### src/rtl/md_sequencer_if.sv
// EX-stage / multiply-divide core signal bundle for md_sequencer.
// The slave modport is the sequencer's view; master is the surrounding pipeline/core.
interface md_sequencer_if;
   logic        ex_valid;
   logic        ex_flush;
   logic [2:0]  md_op;
   logic [1:0]  md_rd;
   logic [31:0] op_a;
   logic [31:0] op_b;
   logic        core_done;
   logic [31:0] core_hi;
   logic [31:0] core_lo;
   logic        core_start;
   logic        core_isdiv;
   logic        core_sign;
   logic [31:0] core_a;
   logic [31:0] core_b;
   logic [31:0] hi;
   logic [31:0] lo;
   logic        ex_stall;
   logic        busy;
   logic        md_err;

   modport slave (
      input  ex_valid, ex_flush, md_op, md_rd, op_a, op_b,
             core_done, core_hi, core_lo,
      output core_start, core_isdiv, core_sign, core_a, core_b,
             hi, lo, ex_stall, busy, md_err
   );

   modport master (
      output ex_valid, ex_flush, md_op, md_rd, op_a, op_b,
             core_done, core_hi, core_lo,
      input  core_start, core_isdiv, core_sign, core_a, core_b,
             hi, lo, ex_stall, busy, md_err
   );
endinterface

### src/rtl/md_sequencer.sv
// Multiply/divide sequencer: launches the external MD core, owns HI/LO,
// stalls EX while the core is busy and aborts ops that exceed TIMEOUT cycles.
module md_sequencer #(
   parameter int unsigned TIMEOUT = 64,
   parameter int unsigned CNT_W   = 7
) (
   input logic clk,
   input logic rst,
   md_sequencer_if.slave bus
);

   typedef enum logic {IDLE, WAIT} state_t;

   state_t           state;
   logic [CNT_W-1:0] cnt;
   logic             req;

   always_comb begin
      req = bus.ex_valid && (((bus.md_op != 3'd0) && (bus.md_op != 3'd7)) || (bus.md_rd != 2'b00));
      bus.ex_stall = req && (state != IDLE) && !bus.ex_flush;
   end

   assign bus.busy = (state != IDLE);

   always_ff @(posedge clk or posedge rst) begin
      if (rst) begin
         state          <= IDLE;
         cnt            <= '0;
         bus.core_start <= 1'b0;
         bus.core_isdiv <= 1'b0;
         bus.core_sign  <= 1'b0;
         bus.core_a     <= '0;
         bus.core_b     <= '0;
         bus.hi         <= '0;
         bus.lo         <= '0;
         bus.md_err     <= 1'b0;
      end else begin
         bus.core_start <= 1'b0;
         case (state)
            IDLE: begin
               // core_done is deliberately not looked at here
               if (bus.ex_valid && !bus.ex_flush) begin
                  case (bus.md_op)
                     3'd1, 3'd2, 3'd3, 3'd4: begin
                        bus.core_a     <= bus.op_a;
                        bus.core_b     <= bus.op_b;
                        bus.core_isdiv <= (bus.md_op == 3'd3) || (bus.md_op == 3'd4);
                        bus.core_sign  <= (bus.md_op == 3'd1) || (bus.md_op == 3'd3);
                        bus.core_start <= 1'b1;
                        cnt            <= '0;
                        state          <= WAIT;
                     end
                     3'd5:    bus.hi <= bus.op_a;
                     3'd6:    bus.lo <= bus.op_a;
                     default: ;
                  endcase
               end
            end
            WAIT: begin
               cnt <= cnt + 1'b1;
               if (bus.core_done) begin
                  bus.hi <= bus.core_hi;
                  bus.lo <= bus.core_lo;
                  state  <= IDLE;
               end else if (cnt == CNT_W'(TIMEOUT - 1)) begin
                  bus.md_err <= 1'b1;
                  state      <= IDLE;
               end
            end
            default: state <= IDLE;
         endcase
      end
   end

endmodule
### src/flat_wrapper.sv
// flat-port wrapper written by rule: the top's interface ports become plain ports
module md_sequencer_flat 
#(
   parameter int unsigned TIMEOUT = 64,
   parameter int unsigned CNT_W   = 7
)
  (clk, rst, bus_ex_valid, bus_ex_flush, bus_md_op, bus_md_rd, bus_op_a, bus_op_b, bus_core_done, bus_core_hi, bus_core_lo, bus_core_start, bus_core_isdiv, bus_core_sign, bus_core_a, bus_core_b, bus_hi, bus_lo, bus_ex_stall, bus_busy, bus_md_err);
  md_sequencer_if bus_i ();
  input logic clk;
  input logic rst;
  input wire logic [$bits(bus_i.ex_valid)-1:0] bus_ex_valid;
  input wire logic [$bits(bus_i.ex_flush)-1:0] bus_ex_flush;
  input wire logic [$bits(bus_i.md_op)-1:0] bus_md_op;
  input wire logic [$bits(bus_i.md_rd)-1:0] bus_md_rd;
  input wire logic [$bits(bus_i.op_a)-1:0] bus_op_a;
  input wire logic [$bits(bus_i.op_b)-1:0] bus_op_b;
  input wire logic [$bits(bus_i.core_done)-1:0] bus_core_done;
  input wire logic [$bits(bus_i.core_hi)-1:0] bus_core_hi;
  input wire logic [$bits(bus_i.core_lo)-1:0] bus_core_lo;
  output wire logic [$bits(bus_i.core_start)-1:0] bus_core_start;
  output wire logic [$bits(bus_i.core_isdiv)-1:0] bus_core_isdiv;
  output wire logic [$bits(bus_i.core_sign)-1:0] bus_core_sign;
  output wire logic [$bits(bus_i.core_a)-1:0] bus_core_a;
  output wire logic [$bits(bus_i.core_b)-1:0] bus_core_b;
  output wire logic [$bits(bus_i.hi)-1:0] bus_hi;
  output wire logic [$bits(bus_i.lo)-1:0] bus_lo;
  output wire logic [$bits(bus_i.ex_stall)-1:0] bus_ex_stall;
  output wire logic [$bits(bus_i.busy)-1:0] bus_busy;
  output wire logic [$bits(bus_i.md_err)-1:0] bus_md_err;
  assign bus_i.ex_valid = bus_ex_valid;
  assign bus_i.ex_flush = bus_ex_flush;
  assign bus_i.md_op = bus_md_op;
  assign bus_i.md_rd = bus_md_rd;
  assign bus_i.op_a = bus_op_a;
  assign bus_i.op_b = bus_op_b;
  assign bus_i.core_done = bus_core_done;
  assign bus_i.core_hi = bus_core_hi;
  assign bus_i.core_lo = bus_core_lo;
  assign bus_core_start = bus_i.core_start;
  assign bus_core_isdiv = bus_i.core_isdiv;
  assign bus_core_sign = bus_i.core_sign;
  assign bus_core_a = bus_i.core_a;
  assign bus_core_b = bus_i.core_b;
  assign bus_hi = bus_i.hi;
  assign bus_lo = bus_i.lo;
  assign bus_ex_stall = bus_i.ex_stall;
  assign bus_busy = bus_i.busy;
  assign bus_md_err = bus_i.md_err;
  md_sequencer #(.TIMEOUT(TIMEOUT), .CNT_W(CNT_W)) u_core (.clk(clk), .rst(rst), .bus(bus_i));
endmodule
### config.mk
export PLATFORM = ihp-sg13g2
export DESIGN_NAME = md_sequencer_flat
export DESIGN_NICKNAME = d
export VERILOG_FILES = /design/src/rtl/md_sequencer_if.sv /design/src/rtl/md_sequencer.sv /design/src/flat_wrapper.sv
export SDC_FILE = /design/constraint.sdc
export NUM_CORES = 1
export LEC_CHECK = 0
export BUFFER_PORTS_ARGS = -buffer_cell sg13g2_buf_2
export CAP_MARGIN = 20
export CORE_MARGIN = 20
export CORE_UTILIZATION = 40
export DETAILED_ROUTE_END_ITERATION = 10
export GPL_ROUTABILITY_DRIVEN = 0
export GPL_TIMING_DRIVEN = 0
export PLACE_DENSITY = 0.77
export SYNTH_ARGS = -nofsm -noshare
export SYNTH_HDL_FRONTEND = slang
export SYNTH_SLANG_ARGS = --single-unit
### constraint.sdc
create_clock -name clk -period 3 [get_ports clk]
set_clock_uncertainty 0.15 [all_clocks]
set_input_delay 0.45 -clock clk [delete_from_list [all_inputs] [get_ports clk]]
set_output_delay 0.45 -clock clk [all_outputs]
set_load 0.05 [all_outputs]
Word-level counts from Yosys, hierarchy flattened:

Cells that the tools add are included.

* word-level logic and storage cells: 60
* output and inout port bits: 134
* bits of input ports: 138
* register bits after elaboration: 140

* equality and inequality tests: 13
* multiplexer cells: 17
* reduce and logical (&&, ||, !) cells: 17
* bitwise gates (word level): 2
* $add $sub $neg: 1

Operator list (count)
* two-way mux 32 bit: 6
* case mux 32 bit (2 select lines): 2
* two-way mux 7 bit: 2
* case mux 7 bit (2 select lines): 1
* AND reduction 3 bit: 4
* == test 3 bit (second input constant): 3
* inequality test 2 bit (second input constant): 4
* adder 7 x 1 -> 7 bit (second input constant): 1
* == test 7 x 6 -> 1 bit (second input constant): 1
* == test 3 x 2 -> 1 bit (second input constant): 2
* logical AND 1 bit: 5
* two-way mux 1 bit: 5
* OR reduction 4 bit: 1
* == test 3 x 1 -> 1 bit (second input constant): 1
* logical OR 1 bit: 3
* inequality test 3 bit (second input constant): 1
* nonzero test 3 bit: 1
* inequality test 2 x 1 -> 1 bit (second input constant): 1
* NOT 1 bit: 2
* case mux 1 bit (2 select lines): 1
* AND reduction 2 bit: 1
* nonzero test 2 bit: 1
* logical NOT 1 bit: 1

Longest topological paths before layout:

Gate-level depths: netlist (run 1).

* depth after elaboration: 6
* gate-level depth with buffers: 7
* depth with buffers taken out: 4

Worst setup path before layout (run 1):

No wires, ideal clock.

* path type: input to output
* start: in bus_md_op[2]
* end: out bus_ex_stall
* buffers on the path: 1
* path slack: 1256 ps
* arrival time: 1144 ps
* data required time: 2400 ps
* cell stages on the path: 4
* cell sequence: buf_8 > or3_2 > a21oi_1 > nor3_1

* cells in the longest elaborated chain, start to end: 6
* elaborated cells between the ends (all ways): 7
* those cells by class: 1 x eq/ne; 6 x reduce/logical

Ends and longest elaborated chain
* start: declaration: RTL line flat_wrapper.sv:13 `input wire logic [$bits(bus_i.md_op)-1:0] bus_md_op;`
* inequality test 3 bit or nonzero test 3 bit (tied branches): RTL line md_sequencer.sv:19 `req = bus.ex_valid && (((bus.md_op != 3'd0) && (bus.md_op != 3'd7)) || (bus.md_rd != 2'b00));`
* logical AND 1 bit *: RTL line md_sequencer.sv:19
* logical OR 1 bit *: RTL line md_sequencer.sv:19
* logical AND 1 bit *: RTL line md_sequencer.sv:19
* logical AND 1 bit * (2 in a row): RTL line md_sequencer.sv:20 `bus.ex_stall = req && (state != IDLE) && !bus.ex_flush;`
* end: declaration: RTL line flat_wrapper.sv:27 `output wire logic [$bits(bus_i.ex_stall)-1:0] bus_ex_stall;`

Every way passes the cells marked *; elsewhere a longest branch is shown, timed or not.

Final worst setup path (run 1):

* start: reg u_core.state, in the netlist u_core.bus.busy
* end: out bus_ex_stall

* cells in the longest elaborated chain, start to end: 2

Ends and longest elaborated chain
* start: declaration: RTL line md_sequencer.sv:14 `state_t state;`
* start signal: assignment: RTL line md_sequencer.sv:27 `state <= IDLE;`
* start signal: assignment: RTL line md_sequencer.sv:51 `state <= WAIT;`
* start signal: assignment: RTL line md_sequencer.sv:64 `state <= IDLE;`
* logical AND 1 bit (2 in a row): RTL line md_sequencer.sv:20

No other way between the ends.

==> parameters.txt, run 1 <==
Parameter                              Value

CTS
  Number of hold buffers added after CTS    0
  Post-cts gate resize count    0
  Setup Fix Bufs, Post-CTS    0
  Clock Path Buffers    3
  Total clock sinks    140
  # H-tree levels    5
  Root buffer selected by CTS    sg13g2_buf_8
  CTS tree    done
  Clock insertion delay at the later pin of the skew report    370 ps
  Clock transition at the registers of the reported paths    approximately 30 ps
  CTS Buf Count    slightly below 50

Drt
  Routed wire length per instance    about 36 um
  Sum of routed wire length over all layers    30,030 um
  Count of TritonRoute iterations in the first routing pass    4
  Via count    between 4,000 and 5,000
  Post-detailed-route via-to-cell ratio    5.734
  DRC violations left    0
  Iter 0 DRT Violations    approximately 160
  Antenna-violating nets left    0

Logic synthesis
  Area share of xor/xnor cells in the synthesized design    less than 1%
  Count of synthesis-stage warnings from yosys    1
  Biggest area consumer among synthesized cells    sg13g2_dfrbpq_1
  Netlist area before placement    11,470 sq um
  Compound-cell area share of the yosys netlist    approximately 8.4%
  Most used standard cell by instance count after synthesis    sg13g2_dfrbpq_1
  Most used flip-flop cell after synthesis    sg13g2_dfrbpq_1
  Simple logic cell fraction of the synthesized area    under 10%
  Flop and latch count out of synthesis    140
  Cells after synthesis    455
  Post-synth net total    593
  Top cells by area, synth    sg13g2_dfrbpq_1, sg13g2_mux2_1, sg13g2_a21o_1
  Count of unique library cells instantiated by Yosys    28
  Synth top area share    59.78%
  Commonest cells in the synthesized netlist    sg13g2_dfrbpq_1, sg13g2_mux2_1, sg13g2_a21o_1
  Mux cell area share after synthesis    approximately a fifth
  Post-Syn Area per Cell    25.21 sq um
  Seq/Total Area, Yosys    59.78%
  Dominant combinational cell family by area after synthesis    multiplexers

STA
  Max-fanout violation count    1
  Final worst-path cycle share    55.12%
  Number of slew-limit violations in the final report    0
  Achievable Freq    604.8 MHz
  Count of final hold-check violations    0
  Period minus WS final    roughly 1700 ps
  RSZ-0062 raised after global routing    no
  Final setup violation count    0
  Setup TNS Final    0 ps
  PnR worst setup slack    between 1000 and 1500 ps
  Slew HR    87.83%
  Transition time of the tightest slew-check pin    305.2 ps

Die
  Vertical extent of the die    209.4 um
  Standard-cell row count    44
  Boundary Pins    272
  Die span in x    209.4 um
  Area of the core region    28,100 sq um
  Initial core utilization    40.83%
  Number of tap instances    0
  Area of the die    ~44,000 sq um

Layout
  Ratio of cells with drive above 1 in the final layout    41.37%
  Fin nets    962
  Diode insertion count for antenna repair    0
  FILL cells    1,432
  Area growth syn-to-layout    38.07%

Placement
  Total half-perimeter wirelength after legalization and detailed placement    24,240 um
  Worst-case setup slack after placement    1173 ps
  # port buffers    roughly 270

Worst hold path
  Hold Crit Start    bus_op_b[1]
  Worst Hold Class    input port to flop
  Hold Path Cell Cnt    2
  Worst hold path endpoint    u_core.bus.core_b[1]

Status
  Violated checks    max-fanout violations
  Status    complete, but fails checks

Critical path
  Endpoint of the lowest-slack register-to-register path    u_core.cnt[5]
  Data required time at the worst endpoint    roughly 2400 ps
  Data arrival time at the worst-slack endpoint    1050 ps
  Maximum fanout encountered on the critical timing path    8
  CP endpoint kind    output port
  Crit start category    flop
  Critical path class    flop to output port
  Crit path launch    u_core.bus.busy
  Worst flop-to-flop path startpoint    u_core.bus.busy
  Register-to-Register Path Depth    8
  Slack of the worst reg-to-reg path    around 1400 ps

Power
  Pwr/cell area    505.2 nW/um^2
  Worst vdd ir    approximately 4.9 mV
  Leakage power    912.0 nW

Global route
  Pin count of the biggest net entering global routing    17
  Number of global-route vias before repair    between 5,000 and 6,000
  Wire length of the first global-routing pass    42,880 um
  Antenna violations before repair    0
  Total GRT Usage    9.036%
  Overflow left after global routing    0

Flow run
  Max_cap viols    0
==> cell usage in the layout (no fill, tap or decap), drive strengths merged <==
| master | synthesis | layout |
|---|---|---|
| and2 | 2 | 2 |
| nand2b | 2 | 2 |
| a21oi | 2 | 2 |
| nand3 | 8 | 8 |
| nor4 | 1 | 1 |
| nor3 | 3 | 3 |
| dfrbpq | 140 | 140 |
| nand2 | 5 | 5 |
| a21o | 68 | 68 |
| or3 | 1 | 1 |
| buf | 31 | 398 |
| and3 | 2 | 2 |
| o21ai | 9 | 9 |
| inv | 5 | 17 |
| nand4 | 2 | 2 |
| xor2 | 2 | 2 |
| nor2 | 6 | 6 |
| xnor2 | 2 | 2 |
| or2 | 2 | 2 |
| nor2b | 33 | 33 |
| mux2 | 129 | 129 |
==> power by group <==
part	internal [W]	switching (W)	total [W]
clock	0.00159	0.000687	0.00228
sequential	0.00334	0.000209	0.00355
combinational	0.000752	0.00142	0.00218
total	0.00568	0.00232	0.00800
==> critical path, stage by stage (launching register included) <==
cell and delay (ps):
sg13g2_dfrbpq_1 190, sg13g2_buf_8 90, sg13g2_inv_2 70, sg13g2_nor3_1 140, sg13g2_buf_2 190
==> layout make-up <==
cell class / instances / area (sq um) / share of cell area (%)
flip-flops and latches: 140 / 6858 / 43.30
clock inverters: 12 / 65.32 / 0.4124
repair buffers: 318 / 2796 / 17.65
plain buffers: 31 / 609.6 / 3.849
inverters: 5 / 30.84 / 0.1947
clock buffers: 49 / 1504 / 9.496
multi-input cells: 279 / 3975 / 25.10
==> worst max-delay path by stage <==
stage	end	slack (ps)	cells after the start
after floorplan	u_core.bus.busy	970	1
after global placement	u_core.bus.core_a[14]	400	2
after detailed placement	u_core.bus.hi[3]	1170	8
after CTS	bus_ex_stall	1310	4
after global routing	bus_ex_stall	1230	4
final	bus_ex_stall	1350	4
==> cell families (layout without fill, tap and decap cells) <==
| group | count (synthesis) | in the layout |
|---|---|---|
| buffers and inverters | 36 | 415 |
| and+or+nand+nor | 67 | 67 |
| AOI/OAI and AO/OA | 79 | 79 |
| muxes | 129 | 129 |
| xor gates and xnor gates | 4 | 4 |
| DFF | 140 | 140 |
==> flip-flops by register name, indices dropped and copies added, names as in the netlist <==
| name | flops |
|---|---|
| u_core.cnt | 7 |
| u_core.bus.core_start | 1 |
| u_core.bus.md_err | 1 |
| u_core.bus.core_b | 32 |
| u_core.bus.core_isdiv | 1 |
| u_core.bus.core_sign | 1 |
| u_core.bus.hi | 32 |
| u_core.bus.lo | 32 |
| u_core.bus.core_a | 32 |
| u_core.bus.busy | 1 |
==> through the flow <==
| step | power, W | util (%) | cells | hold WS, ps | instance area, sq um |
|---|---|---|---|---|---|
| 2_1_floorplan | 0.005006 | - | 455 | 118.4 | 11470 |
| 3_3_place_gp | 0.005703 | 49.52 | 724 | 122.6 | 13910 |
| 3_5_place_dp | 0.005750 | 50.78 | 773 | 132.9 | 14270 |
| 4_1_cts | 0.008045 | 56.37 | 834 | 103.4 | 15840 |
| 5_1_grt | 0.008272 | 56.37 | 834 | 75.73 | 15840 |
| 6_report | 0.008002 | 56.37 | 834 | 119.9 | 15840 |
==> routing by layer <==
layer   track usage, %  routed length [um]  part of all wire (%)
Metal2           20.67               15050                    50
Metal3           15.93               14890                    50
Metal4               0                  90                  0.30
Metal5               0                   0                     0
Power figures use the tool's default switching activity.
==> run 2, diff against run 1 <==
==> constraint.sdc (replaced) <==
create_clock -name clk -period 1.3 [get_ports clk]
set_clock_uncertainty 0.15 [all_clocks]
set_input_delay 0.195 -clock clk [delete_from_list [all_inputs] [get_ports clk]]
set_output_delay 0.195 -clock clk [all_outputs]
set_load 0.05 [all_outputs]
==> run 2 against run 1 <==
  * The flow still finishes with violations (max-fanout violations)
  * Non-clock buffer count grew 154
  * Critical path depth rose by 5
  * Design area grew 18%
  * Clock-buffer cell count stayed put
  * Global-route usage up 1.5 points
  * Hold slack worse by 72 ps
  * Via count grew 17%
  * Register-to-register slack lost 1400 ps
  * Sequential power is 130% higher
  * Combinational power grew to 2.5 times the previous value
  * Largest power group unchanged
  * Highest routed layer unchanged
==> parameters.txt, run 2 (synthesis results as in run 1) <==
Parameter                              Value

Global route
  Overflow left after global routing    0
  Total GRT Usage    roughly a tenth
  Wire length of the first global-routing pass    50,300 um
  Antenna violations before repair    0
  Pin count of the biggest net entering global routing    17
  Number of global-route vias before repair    approximately 6,000

STA
  Max-fanout violation count    1
  RSZ-0062 raised after global routing    yes
  Final setup violation count    0
  Slew HR    89.74%
  PnR worst setup slack    52.26 ps
  Final worst-path cycle share    between 90% and 100%
  Period minus WS final    ~1200 ps
  Transition time of the tightest slew-check pin    257.2 ps
  Count of final hold-check violations    0
  Number of slew-limit violations in the final report    0
  Achievable Freq    between 800 and 900 MHz

Layout
  Fin nets    around 1,100
  Commonest cells after routing, fill and taps aside    sg13g2_buf_2, sg13g2_dfrbpq_1, sg13g2_dlygate4sd3_1
  Non-Filler Instances    around 990
  Most common cell after layout, fill and taps aside    sg13g2_buf_2
  Diode insertion count for antenna repair    0
  Area growth syn-to-layout    63.28%
  Ratio of cells with drive above 1 in the final layout    39.27%

Critical path
  Slowest stage cell on the critical path    sg13g2_dlygate4sd3_1
  Top cell family by delay on the critical path    buffers and inverters
  Data required time at the worst endpoint    1390 ps
  Biggest cell delay along the critical path    370 ps
  Crit start category    input port
  Worst Path Buf+Inv    5
  Critical path class    input port to flop
  CP endpoint kind    flop
  Data arrival time at the worst-slack endpoint    roughly 1300 ps
  Cell chain of the critical path    dlygate4sd3_1, buf_2, nand2_1, o21ai_1, o21ai_1, buf_4, buf_4, buf_8, mux2_1
  Maximum fanout encountered on the critical timing path    8

Placement
  Total half-perimeter wirelength after legalization and detailed placement    around 24,000 um
  # port buffers    269
  DP Cell Count    ~770
  Worst-case setup slack after placement    -303.2 ps

Die
  Number of tap instances    0
  Standard-cell row count    44
  Vertical extent of the die    209.4 um
  Die span in x    roughly 210 um
  Area of the core region    28,100 sq um
  Area of the die    43,830 sq um
  Boundary Pins    between 200 and 300
  Initial core utilization    40.83%

CTS
  Clock transition at the registers of the reported paths    around 30 ps
  Total clock sinks    140
  Root buffer selected by CTS    sg13g2_buf_8
  Clock Path Buffers    3
  Clock insertion delay at the later pin of the skew report    370 ps
  CTS Buf Count    49
  # H-tree levels    5
  CTS tree    done

Drt
  Post-detailed-route via-to-cell ratio    5.654
  Antenna-violating nets left    0
  Routed wire length per instance    35.75 um
  Iter 0 DRT Violations    320
  Sum of routed wire length over all layers    35,320 um
  Count of TritonRoute iterations in the first routing pass    4
  Metal4 wire length    around 730 um
  Routed length on Metal2    19,320 um
  DRC violations left    0
  Length of routed Metal3 wiring    15,270 um
  Via count    5,586

Power
  Pwr/cell area    just over 1000 nW/um^2
  Total internal power    0.01345 W
  Switching share of total power    between 20 and 30%
  Leakage power    about 810 nW
  Share of total power in the clock network    around 28%
  Sequential cell fraction of total power    43.4%
  Reported net switching power    around 0.0055 W
  Worst vdd ir    between 8 and 9 mV
  Part of the power in combinational logic    28.8%

Flow run
  Max_cap viols    0

Status
  Status    complete, but fails checks
  Violated checks    max-fanout violations

Worst hold path
  Worst Hold Class    input port to flop
run 2: power by group through the flow:
| stage | combinational (W) | sequential, W | clock [W] |
|---|---|---|---|
| detailed placement | 0.00505 | 0.00822 | 0 |
| CTS | 0.00533 | 0.00820 | 0.00529 |
| finish | 0.00547 | 0.00823 | 0.00528 |
| global route | 0.00570 | 0.00834 | 0.00554 |
| floorplan | 0.00115 | 0.0104 | 0 |
| global placement | 0.00495 | 0.00819 | 0 |
run 2: per-layer routing:
layer	up-vias	track usage [%]	part of all wire [%]
Metal1	2788	-	-
Metal2	2678	26.54	55
Metal3	120	16.36	43
Metal5	-	0	0
Metal4	0	0.3929	2.1
run 2: path summary, 6_finish.rpt:
kind / to / slack [ps] / from / cells after the start
setup / recovery: u_core.bus.hi[14] / 50 / bus_core_done / 9
hold / removal: u_core.bus.core_isdiv / 50 / bus_md_op[1] / 5
setup reg to reg: u_core.bus.core_b[14] / 50 / u_core.bus.busy / 7
hold reg to reg: u_core.bus.md_err / 130 / u_core.bus.md_err / 1
max in group asynchronous: u_core.bus.core_start / 150 / rst / 6
min in group asynchronous: u_core.bus.lo[22] / 220 / rst / 4
run 2: stage by stage:
| step | utilization [%] | cell area (sq um) | total power, W | hold WS [ps] | setup TNS [ps] |
|---|---|---|---|---|---|
| final | 66.66 | 18730 | 0.01899 | 47.77 | 0 |
| after CTS | 64.79 | 18210 | 0.01882 | 22.41 | 0 |
| after global placement | 49.55 | 13930 | 0.01314 | 121.6 | -27530 |
| after floorplan | - | 11490 | 0.01154 | 118.4 | 0 |
| after detailed placement | 50.82 | 14280 | 0.01327 | 127.5 | -30580 |
| after global routing | 66.66 | 18730 | 0.01958 | 55.38 | -21.12 |
run 2: final cells by class:
cell class,count,area (sq um)
multi-input combinational,279,4004
sequential,140,6860
timing repair buffer,472,5596
inverter,5,45.36
fill,1192,9370
clock buffer,49,1504
clock inverter,12,65.32
buffer,31,656.8
run 2: timing repair:
item                                   CTS  global route
setup buffers                            2            19
gates resized for setup                 41            55
endpoints found under the hold margin  132             0
setup endpoints to repair              116           112
hold buffers                           134             0
pin swaps                                2             3
run 2: worst register-to-register path, stage delays in order (launching register included):
cell and delay, ps:
sg13g2_dfrbpq_2 190, sg13g2_buf_8 90, sg13g2_inv_8 30, sg13g2_nand4_1 120
sg13g2_buf_8 170, sg13g2_buf_16 90, sg13g2_buf_2 130, sg13g2_mux2_1 160
==> run 3, diff against run 2 <==
==> constraint.sdc (replaced) <==
create_clock -name clk -period 1.3 [get_ports clk]
set_clock_uncertainty 0.15 [all_clocks]
set_input_delay 0.13 -clock clk [delete_from_list [all_inputs] [get_ports clk]]
set_output_delay 0.13 -clock clk [all_outputs]
set_load 0.05 [all_outputs]
==> run 3 against run 2 <==
  * The run still ends with max-fanout violations unresolved
  * Via count decreased by 0.57%
  * Register-to-register slack about the same
  * Cell count decreased by 0.40%
  * Maximum frequency increased by 0.91%
  * Die area unchanged
  * Combinational power about the same
  * Sequential power about the same
==> parameters.txt, run 3 (synthesis results as in run 1) <==
Parameter                              Value

CTS
  Clock Path Buffers    3
  Root buffer selected by CTS    sg13g2_buf_8
  Clock transition at the registers of the reported paths    30 ps
  Clock insertion delay at the later pin of the skew report    370 ps
  Total clock sinks    140
  # H-tree levels    5
  CTS Buf Count    49
  CTS tree    done

Placement
  # port buffers    about 270
  Cell area reported after detailed placement    about 14,000 sq um
  Total half-perimeter wirelength after legalization and detailed placement    approximately 24,000 um
  Worst-case setup slack after placement    -273.8 ps

Critical path
  Data required time at the worst endpoint    1410 ps
  Critical path class    flop to flop
  CP endpoint kind    flop
  Maximum fanout encountered on the critical timing path    8
  Crit path launch    u_core.bus.busy
  Crit start category    flop
  Worst flop-to-flop path startpoint    u_core.bus.busy
  Data arrival time at the worst-slack endpoint    1350 ps

Status
  Violated checks    max-fanout violations
  Status    complete, but fails checks

STA
  Number of slew-limit violations in the final report    0
  Count of final hold-check violations    0
  Fin Hold WS    between 70 and 80 ps
  Period minus WS final    1237 ps
  RSZ-0062 raised after global routing    yes
  PnR worst setup slack    63.47 ps
  Final setup violation count    0
  Achievable Freq    808.7 MHz
  Max-fanout violation count    1
  Slew HR    89.64%
  Transition time of the tightest slew-check pin    between 200 and 300 ps
  Setup TNS Final    0 ps
  Final worst-path cycle share    95.12%

Drt
  Antenna-violating nets left    0
  DRC violations left    0
  Post-detailed-route via-to-cell ratio    about 5.6
  Routed wire length per instance    around 36 um
  Sum of routed wire length over all layers    about 35,000 um
  Count of TritonRoute iterations in the first routing pass    4
  Iter 0 DRT Violations    287
  Via count    5,554

Global route
  Number of global-route vias before repair    between 5,000 and 6,000
  Pin count of the biggest net entering global routing    17
  Total GRT Usage    10.53%
  Overflow left after global routing    0
  Wire length of the first global-routing pass    50,360 um
  Antenna violations before repair    0

Layout
  Ratio of cells with drive above 1 in the final layout    39.23%
  Storage cell area    6860 sq um
  Commonest cells after routing, fill and taps aside    sg13g2_buf_2, sg13g2_dfrbpq_1, sg13g2_dlygate4sd3_1
  Fin nets    approximately 1,100
  Most common cell after layout, fill and taps aside    sg13g2_buf_2
  Area of the multi-input gates    between 3000 and 4000 sq um
  FILL cells    1,183
  Diode insertion count for antenna repair    0
  Area growth syn-to-layout    62.95%
  Finished Cell Area    18,690 sq um

Die
  Area of the die    roughly 44,000 sq um
  Standard-cell row count    44
  Die span in x    around 210 um
  Boundary Pins    272
  Vertical extent of the die    209.4 um
  Number of tap instances    0
  Area of the core region    between 20,000 and 30,000 sq um
  Initial core utilization    roughly two fifths

Worst hold path
  Worst Hold Class    input port to flop
  Hold Crit Start    bus_ex_flush

Power
  Worst vdd ir    19.88 mV
  Leakage power    approximately 800 nW
  Pwr/cell area    1015 nW/um^2

Flow run
  Max_cap viols    0
run 3: per-stage QoR:
step	util, %	total power (W)	cells
3_3_place_gp	49.55	0.01314	724
2_1_floorplan	-	0.01154	455
3_5_place_dp	50.82	0.01327	773
5_1_grt	66.52	0.01959	984
6_report	66.52	0.01897	984
4_1_cts	64.79	0.01882	971
run 3: cell type report:
type / instances / share of cell area, %
Timing Repair Buffer: 468 / 29.70
Buffer: 31 / 3.620
Clock inverter: 12 / 0.3494
Clock buffer: 49 / 8.046
Sequential cell: 140 / 36.70
Multi-Input combinational cell: 279 / 21.38
Inverter: 5 / 0.2038
run 3: layer usage:
metal	up-vias	wire, um	track usage (%)
Metal1	2779	-	-
Metal2	2683	19340	26.54
Metal3	92	15310	16.39
Metal4	0	687	0.3929
Metal5	-	0	0
run 3: timing repair:
action,CTS,global route
setup endpoints to repair,116,112
endpoints found under the hold margin,132,0
hold buffers,135,0
gates resized for setup,39,52
pin swaps,1,3
setup buffers,2,14
run 3: report_power, final:
| part | switching, W | total, W | internal, W |
|---|---|---|---|
| sequential | 0.000529 | 0.00823 | 0.00770 |
| clock | 0.00161 | 0.00528 | 0.00367 |
| combinational | 0.00340 | 0.00546 | 0.00206 |
| total | 0.00553 | 0.0190 | 0.0134 |
run 3: path summary, 6_finish.rpt:
check                                        endpoint  slack, ps  depth (start not counted)
worst max-delay path                u_core.bus.lo[10]         60                          7
worst min-delay path                    u_core.cnt[3]         70                          5
worst max register to register      u_core.bus.lo[10]         60                          7
worst min register to register      u_core.bus.md_err        130                          1
max in group asynchronous       u_core.bus.core_start        220                          6
min in group asynchronous            u_core.bus.lo[4]        160                          4
run 3: critical path, stage by stage (launching register included):
cell and delay (ps):
sg13g2_dfrbpq_2 190, sg13g2_buf_8 80, sg13g2_buf_4 100, sg13g2_buf_8 90
sg13g2_buf_2 120, sg13g2_buf_2 160, sg13g2_a21o_1 140, sg13g2_mux2_1 100
